[src/rtl/event_injector_pkg.sv]
// Shared types and constants for the event_injector AXI-Stream trigger source.
package event_injector_pkg;

    typedef enum logic [1:0] {
        IDLE  = 2'd0,
        RUN   = 2'd1,
        DRAIN = 2'd2,
        DONE  = 2'd3
    } state_t;

    localparam int CNT_WIDTH = 64;

    // Wide enough for any supported TDATA width; sliced to TKEEP_WIDTH by the user.
    localparam logic [1023:0] TKEEP_ONES = '1;

endpackage

[src/rtl/event_injector_pattern.sv]
// Beat-position tracker: in-packet index and trigger-period phase of the next beat to load.
module event_injector_pattern #(
    parameter int CFG_WIDTH = 16
) (
    input  logic                 clk,
    input  logic                 aresetn,
    input  logic                 i_init,
    input  logic                 i_load,
    input  logic [CFG_WIDTH-1:0] i_pkt_beats,
    input  logic [CFG_WIDTH-1:0] i_period,
    output logic                 o_trig,
    output logic                 o_last
);

    logic [CFG_WIDTH-1:0] r_idx;
    logic [CFG_WIDTH-1:0] r_phase;
    logic [CFG_WIDTH-1:0] w_idx;
    logic [CFG_WIDTH-1:0] w_phase;

    // i_init describes beat 1 directly; the registers then describe the following beat.
    assign w_idx   = i_init ? '0 : r_idx;
    assign w_phase = i_init ? '0 : r_phase;
    assign o_last  = (w_idx == i_pkt_beats - CFG_WIDTH'(1));
    assign o_trig  = (i_period != '0) && (w_phase == i_period - CFG_WIDTH'(1));

    always_ff @(posedge clk or negedge aresetn) begin
        if (!aresetn) begin
            r_idx   <= '0;
            r_phase <= '0;
        end else if (i_init || i_load) begin
            r_idx   <= o_last ? '0 : w_idx + CFG_WIDTH'(1);
            r_phase <= ((i_period == '0) || o_trig) ? '0 : w_phase + CFG_WIDTH'(1);
        end
    end

endmodule

[src/rtl/event_injector.sv]
// AXI-Stream filler/trigger source with exact beat and trigger counters.
// Optional macro EVENT_INJECTOR_SEQ_EN: filler beats carry the running beat count in TDATA[31:0].
module event_injector
    import event_injector_pkg::*;
#(
    parameter int TDATA_WIDTH = 512,
    parameter int TKEEP_WIDTH = TDATA_WIDTH / 8,
    parameter int TDEST_WIDTH = 16,
    parameter int TID_WIDTH   = 16,
    parameter int CFG_WIDTH   = 16
) (
    input  logic                   clk,
    input  logic                   aresetn,
    input  logic                   start,
    input  logic [CFG_WIDTH-1:0]   pkt_beats,
    input  logic [CFG_WIDTH-1:0]   trigger_period,
    input  logic [CFG_WIDTH-1:0]   num_pkts,
    input  logic [TDATA_WIDTH-1:0] trigger_value,
    input  logic [TDATA_WIDTH-1:0] filler_value,
    input  logic [TDEST_WIDTH-1:0] cfg_tdest,
    input  logic [TID_WIDTH-1:0]   cfg_tid,
    output logic [TDATA_WIDTH-1:0] out_stream_TDATA,
    output logic [TKEEP_WIDTH-1:0] out_stream_TKEEP,
    output logic [TDEST_WIDTH-1:0] out_stream_TDEST,
    output logic [TID_WIDTH-1:0]   out_stream_TID,
    output logic                   out_stream_TVALID,
    input  logic                   out_stream_TREADY,
    output logic                   out_stream_TLAST,
    output logic [CNT_WIDTH-1:0]   trig_sent,
    output logic [CNT_WIDTH-1:0]   beats_sent,
    output logic                   busy,
    output logic                   done
);

    state_t                 r_state;
    logic                   r_start_d;
    logic [CFG_WIDTH-1:0]   r_pkt_beats;
    logic [CFG_WIDTH-1:0]   r_period;
    logic [CFG_WIDTH-1:0]   r_num_pkts;
    logic [CFG_WIDTH-1:0]   r_pkt_cnt;
    logic [TDATA_WIDTH-1:0] r_trig_val;
    logic [TDATA_WIDTH-1:0] r_fill_val;
    logic [TDATA_WIDTH-1:0] r_tdata;
    logic [TKEEP_WIDTH-1:0] r_tkeep;
    logic [TDEST_WIDTH-1:0] r_tdest;
    logic [TID_WIDTH-1:0]   r_tid;
    logic                   r_tvalid;
    logic                   r_tlast;
    logic                   r_cur_trig;
    logic [CNT_WIDTH-1:0]   r_trig_sent;
    logic [CNT_WIDTH-1:0]   r_beats_sent;
    logic                   r_busy;
    logic                   r_done;

    logic                   w_init;
    logic                   w_hs;
    logic                   w_last_pkt;
    logic                   w_finish;
    logic                   w_load;
    logic [CFG_WIDTH-1:0]   w_pb_live;
    logic [CFG_WIDTH-1:0]   w_cfg_pb;
    logic [CFG_WIDTH-1:0]   w_cfg_per;
    logic [TDATA_WIDTH-1:0] w_trig_src;
    logic [TDATA_WIDTH-1:0] w_fill_src;
    logic [TDATA_WIDTH-1:0] w_fill_data;
    logic [TDATA_WIDTH-1:0] w_next_data;
    logic                   w_next_trig;
    logic                   w_next_last;

    assign w_init     = (r_state == IDLE) && start && !r_start_d;
    assign w_hs       = r_tvalid && out_stream_TREADY;
    assign w_last_pkt = (r_num_pkts != '0) && (r_pkt_cnt == r_num_pkts - CFG_WIDTH'(1));
    assign w_finish   = w_hs && r_tlast &&
                        (((r_state == RUN) && (w_last_pkt || !start)) || (r_state == DRAIN));
    assign w_load     = w_init || (w_hs && !w_finish);

    // The first beat is built in the start-edge cycle, before the latched config exists.
    assign w_pb_live  = (pkt_beats == '0) ? CFG_WIDTH'(1) : pkt_beats;
    assign w_cfg_pb   = w_init ? w_pb_live : r_pkt_beats;
    assign w_cfg_per  = w_init ? trigger_period : r_period;
    assign w_trig_src = w_init ? trigger_value : r_trig_val;
    assign w_fill_src = w_init ? filler_value : r_fill_val;

`ifdef EVENT_INJECTOR_SEQ_EN
    logic [CNT_WIDTH-1:0] w_seq;
    // Value beats_sent will hold when the beat being loaded is accepted.
    assign w_seq       = w_init ? '0 : r_beats_sent + CNT_WIDTH'(1);
    assign w_fill_data = {w_fill_src[TDATA_WIDTH-1:32], w_seq[31:0]};
`else
    assign w_fill_data = w_fill_src;
`endif

    assign w_next_data = w_next_trig ? w_trig_src : w_fill_data;

    event_injector_pattern #(
        .CFG_WIDTH (CFG_WIDTH)
    ) u_pattern (
        .clk         (clk),
        .aresetn     (aresetn),
        .i_init      (w_init),
        .i_load      (w_load),
        .i_pkt_beats (w_cfg_pb),
        .i_period    (w_cfg_per),
        .o_trig      (w_next_trig),
        .o_last      (w_next_last)
    );

    always_ff @(posedge clk or negedge aresetn) begin
        if (!aresetn) begin
            r_state      <= IDLE;
            r_start_d    <= 1'b1;   // a start held through reset must not count as an edge
            r_pkt_beats  <= '0;
            r_period     <= '0;
            r_num_pkts   <= '0;
            r_pkt_cnt    <= '0;
            r_trig_val   <= '0;
            r_fill_val   <= '0;
            r_tdata      <= '0;
            r_tkeep      <= '0;
            r_tdest      <= '0;
            r_tid        <= '0;
            r_tvalid     <= 1'b0;
            r_tlast      <= 1'b0;
            r_cur_trig   <= 1'b0;
            r_trig_sent  <= '0;
            r_beats_sent <= '0;
            r_busy       <= 1'b0;
            r_done       <= 1'b0;
        end else begin
            r_start_d <= start;
            r_done    <= 1'b0;
            if (w_load) begin
                r_tdata    <= w_next_data;
                r_tlast    <= w_next_last;
                r_cur_trig <= w_next_trig;
                r_tkeep    <= TKEEP_ONES[TKEEP_WIDTH-1:0];
            end
            if (w_hs) begin
                r_beats_sent <= r_beats_sent + CNT_WIDTH'(1);
                r_trig_sent  <= r_trig_sent + CNT_WIDTH'(r_cur_trig);
            end
            case (r_state)
                IDLE: begin
                    if (w_init) begin
                        r_pkt_beats  <= w_pb_live;
                        r_period     <= trigger_period;
                        r_num_pkts   <= num_pkts;
                        r_trig_val   <= trigger_value;
                        r_fill_val   <= filler_value;
                        r_tdest      <= cfg_tdest;
                        r_tid        <= cfg_tid;
                        r_pkt_cnt    <= '0;
                        r_trig_sent  <= '0;
                        r_beats_sent <= '0;
                        r_tvalid     <= 1'b1;
                        r_busy       <= 1'b1;
                        r_state      <= RUN;
                    end
                end
                RUN: begin
                    if (w_finish) begin
                        r_tvalid <= 1'b0;
                        r_busy   <= 1'b0;
                        r_done   <= 1'b1;
                        r_state  <= DONE;
                    end else begin
                        if (w_hs && r_tlast) begin
                            r_pkt_cnt <= r_pkt_cnt + CFG_WIDTH'(1);
                        end
                        if (!start) begin
                            r_state <= DRAIN;
                        end
                    end
                end
                DRAIN: begin
                    if (w_finish) begin
                        r_tvalid <= 1'b0;
                        r_busy   <= 1'b0;
                        r_done   <= 1'b1;
                        r_state  <= DONE;
                    end
                end
                default: begin
                    r_state <= IDLE;
                end
            endcase
        end
    end

    assign out_stream_TDATA  = r_tdata;
    assign out_stream_TKEEP  = r_tkeep;
    assign out_stream_TDEST  = r_tdest;
    assign out_stream_TID    = r_tid;
    assign out_stream_TVALID = r_tvalid;
    assign out_stream_TLAST  = r_tlast;
    assign trig_sent         = r_trig_sent;
    assign beats_sent        = r_beats_sent;
    assign busy              = r_busy;
    assign done              = r_done;

endmodule

[config.mk]
export PLATFORM = ihp-sg13g2
export DESIGN_NAME = event_injector
export DESIGN_NICKNAME = d
export VERILOG_FILES = /design/src/rtl/event_injector_pkg.sv /design/src/rtl/event_injector_pattern.sv /design/src/rtl/event_injector.sv
export SDC_FILE = /design/constraint.sdc
export NUM_CORES = 2
export LEC_CHECK = 0
export ABC_AREA = 1
export BUFFER_PORTS_ARGS = -buffer_cell sg13g2_buf_2
export CAP_MARGIN = 25
export CORE_AREA = 20 20 604 607
export DETAILED_ROUTE_END_ITERATION = 10
export DIE_AREA = 0 0 624 627
export PLACE_DENSITY = 0.7
export RECOVER_POWER = 100
export SETUP_SLACK_MARGIN = 0.2
export SYNTH_ARGS = -nofsm -noshare
export SYNTH_HDL_FRONTEND = slang
export SYNTH_SLANG_ARGS = --single-unit
[constraint.sdc]
create_clock -name clk -period 2.9 [get_ports clk]
set_clock_uncertainty 0.05 [all_clocks]
set_input_delay 0.29 -clock clk [delete_from_list [all_inputs] [get_ports clk]]
set_output_delay 0.29 -clock clk [all_outputs]
set_load 0.005 [all_outputs]
==> out/qor.yml <==
pwr:
  power_leakage_uw: 10.26
  p_per_area_nw_per_um2: 484.3
  max-vdd-ir-drop_uv: 28530
critical_path:
  crit_path_frequent_cell: "buf_1"
  path_delay_family: "buffers and inverters"
  reg2regPathDepth: 45
  ff2ff_setup_slack_ns: -0.67
  cp.arrival_ns: 3.86
  cp.required_ns: 3.19
  crit_slowest_cell: "dfrbpq_1"
  r2r-end: "r_period[1]$_DFFE_PN0P_"
  cp_max_fo: 3
  crit_buf_inv: 41
  rr_startpoint: "r_start_d$_DFF_PN1_"
  max_stage_delay_ns: 0.19
  end_kind: "flop"
  worst-setup-path-type: "reg -> reg"
  setup.worst_path.start_class: "flop"
finish:
  area_growth_pct: 35.78
  nFillCells: 15080
  multi_input_area_um2: 56940
  drive_gt1_frac: 0.3145
  finish.instance_area_um2: 211800
  fin_nets: 13120
  seq_area_um2: 88190
drt:
  dr.pass1.iters: 5
  drc: 0
  drtIter0Drc: 6124
  vias_per_cell: 6.430
  dr_total_vias: 77470
  routed_wl_mm: 492.7
  wl_per_cell_um: 40.89
  postRouteAntennaNets: 0
placement:
  place_area_um2: 174700
  pre_cts_ws_ns: -0.4961
  dp_hpwl_mm: 357.7
  io_buffer_count: 1847
  globalplace.congestion: 0.6568
floorplan:
  core_area_um2: 339800
  initial_core_util: 0.4592
  ios: 1848
  dieArea_um2: 391200
  dieWidth_um: 624
  rows: 154
  die_y_um: 627
  taps: 0
global_route:
  grt_max_degree: 17
  grt_pass1_wl_mm: 686.3
  grt_pass1_vias: 77890
  track_usage: 0.1549
  overflow: 0
  grt_antenna_before_repair: 13
cts:
  cts_tree: "done"
  cts_sinks: 1800
  clk_latency_ns: 0.46
  cts_root_buf: "buf_16"
  clk_pin_slew_ns: 0.02
  cts_made_buffers: 306
  cts_max_path_buffers: 4
  h-tree-depth: 6
flow_run:
  cap_viol_max_count: 0
logic_synthesis:
  seq_area_frac_synth: 0.5652
  synthTopCellsByArea: "dfrbpq_1, mux2_1, nand2_1, nand2_2, nand3_1"
  yosys-top-cells-count: "nand2_1, dfrbpq_1, mux2_1"
  synth_top_flop_cell: "dfrbpq_1"
  postSynthRegisterBits: 1800
  post-synth-top-area-cell: "dfrbpq_1"
  syn_area_um2: 156000
  syn_nets: 9084
  synth_most_common_cell: "nand2_1"
  avgSynthCellArea_um2: 19.56
  synth_top_area_frac: 0.5652
  syn_inst: 7976
  synth_warnings: 1
  synth_cell_types: 33
sta:
  setup_viol: 530
  finalHoldViolations: 0
  slew_viol_final: 0
  drv_fanout: 1
  relSlewSlack: 0.7766
  tightest_slew_ns: 0.5601
  rsz0062_at_grt: "yes"
  fin_crit_ns: 3.571
  period_share: 1.231
  setup_slack_ns: -0.6705
  max_freq_mhz: 280.1
hold_path:
  min_to: "r_fill_val[219]$_DFFE_PN0P_"
  hp-class: "in -> reg"
  hold_depth: 2
  hp-start: "filler_value[219]"
status:
  violations: "max-fanout violations, negative setup slack"
  status: "complete, but fails checks"
-- what timing repair did --
item                                   4_1_cts  5_1_grt
endpoints found under the hold margin     1335        0
hold buffers                              1097        0
resized for setup                          374      148
setup endpoints to repair                  579      727
setup buffers                               92       26
pin swaps                                   34       42
-- cell families (layout without fill, tap and decap cells) --
group,count (synthesis),count (layout),synth area share
flip-flops,1800,1800,0.5652
AO/OA/AOI/OAI,173,173,0.01031
XOR/XNOR,57,57,0.005303
other,0,8,0
multiplexers,1064,1064,0.1237
buffers and inverters,840,4905,0.07514
AND/OR/NAND/NOR,4042,4042,0.2204
-- report_power, final --
group | switching, uW | internal [uW]
Combinational | 12900 | 11800
Sequential | 3810 | 48800
Clock | 8370 | 16900
Total | 25000 | 77600
-- cell usage in the layout, fill, tap and decap left out, drive strengths merged --
master	n
a21o	2
a21oi	73
a221oi	6
and2	5
and3	8
antennanp	8
buf	3554
dfrbpq	1800
dlygate4sd3	1097
inv	254
mux2	1064
nand2	2950
nand2b	21
nand3	601
nand3b	3
nand4	22
nor2	244
nor2b	39
nor3	140
nor4	9
o21ai	92
xnor2	52
xor2	5
-- worst max-delay path by stage --
stage / slack [ns] / depth (start not counted) / endpoint / start
2_1_floorplan: 0.26 / 27 / out_stream_TDATA[182]$_DFFE_PN0P_ / start
3_3_place_gp: -0.29 / 26 / out_stream_TDATA[158]$_DFFE_PN0P_ / start
3_5_place_dp: -0.50 / 29 / out_stream_TDATA[274]$_DFFE_PN0P_ / start
4_1_cts: -0.08 / 27 / out_stream_TDATA[130]$_DFFE_PN0P_ / r_start_d$_DFF_PN1_
5_1_grt: -0.79 / 45 / r_period[1]$_DFFE_PN0P_ / r_start_d$_DFF_PN1_
6_report: -0.67 / 45 / r_period[1]$_DFFE_PN0P_ / r_start_d$_DFF_PN1_
-- stage by stage --
stage	power (uW)	util	TNS, ns	hold slack (ns)	cells
2_1_floorplan	64580	-	0	0.2115	7976
3_3_place_gp	73480	0.5141	-48.57	0.2257	10480
6_report	102600	0.6235	-81.19	0.1317	12050
4_1_cts	100600	0.6210	-10.52	0.004398	12020
5_1_grt	105600	0.6235	-232.53	0.02365	12050
3_5_place_dp	73960	0.5143	-126.95	0.2241	10490
-- routing by layer --
layer | part of all wire | routed length [um] | GRT usage | vias to the layer above
Metal1 | - | - | - | 35400
Metal2 | 0.49 | 239200 | 0.3711 | 37920
Metal3 | 0.43 | 209800 | 0.2369 | 4043
Metal4 | 0.086 | 42140 | 0.02427 | 107
Metal5 | 0.0033 | 1630 | 0.001048 | -
-- sequential cells by signal (all words and copies together) (netlist names), 64 cells and up --
signal / flops
out_stream_TDATA: 512
r_fill_val: 512
trig_sent: 64
r_trig_val: 512
beats_sent: 64
-- worst reg2reg max path, delay by kind of cell (launching register included) --
family                 cells  stage delay, ns
buffers and inverters     41            2.89
DFF                        1            0.19
and+or+nand+nor            4            0.29
-- layout make-up --
| cell class | count | share of cell area |
|---|---|---|
| Antenna cell | 8 | 0.0002056 |
| Timing Repair Buffer | 4314 | 0.2359 |
| Multi-Input combinational cell | 5336 | 0.2688 |
| Inverter | 254 | 0.006732 |
| Sequential cell | 1800 | 0.4163 |
| Clock buffer | 337 | 0.07216 |
(Power assumes the default switching activity.)
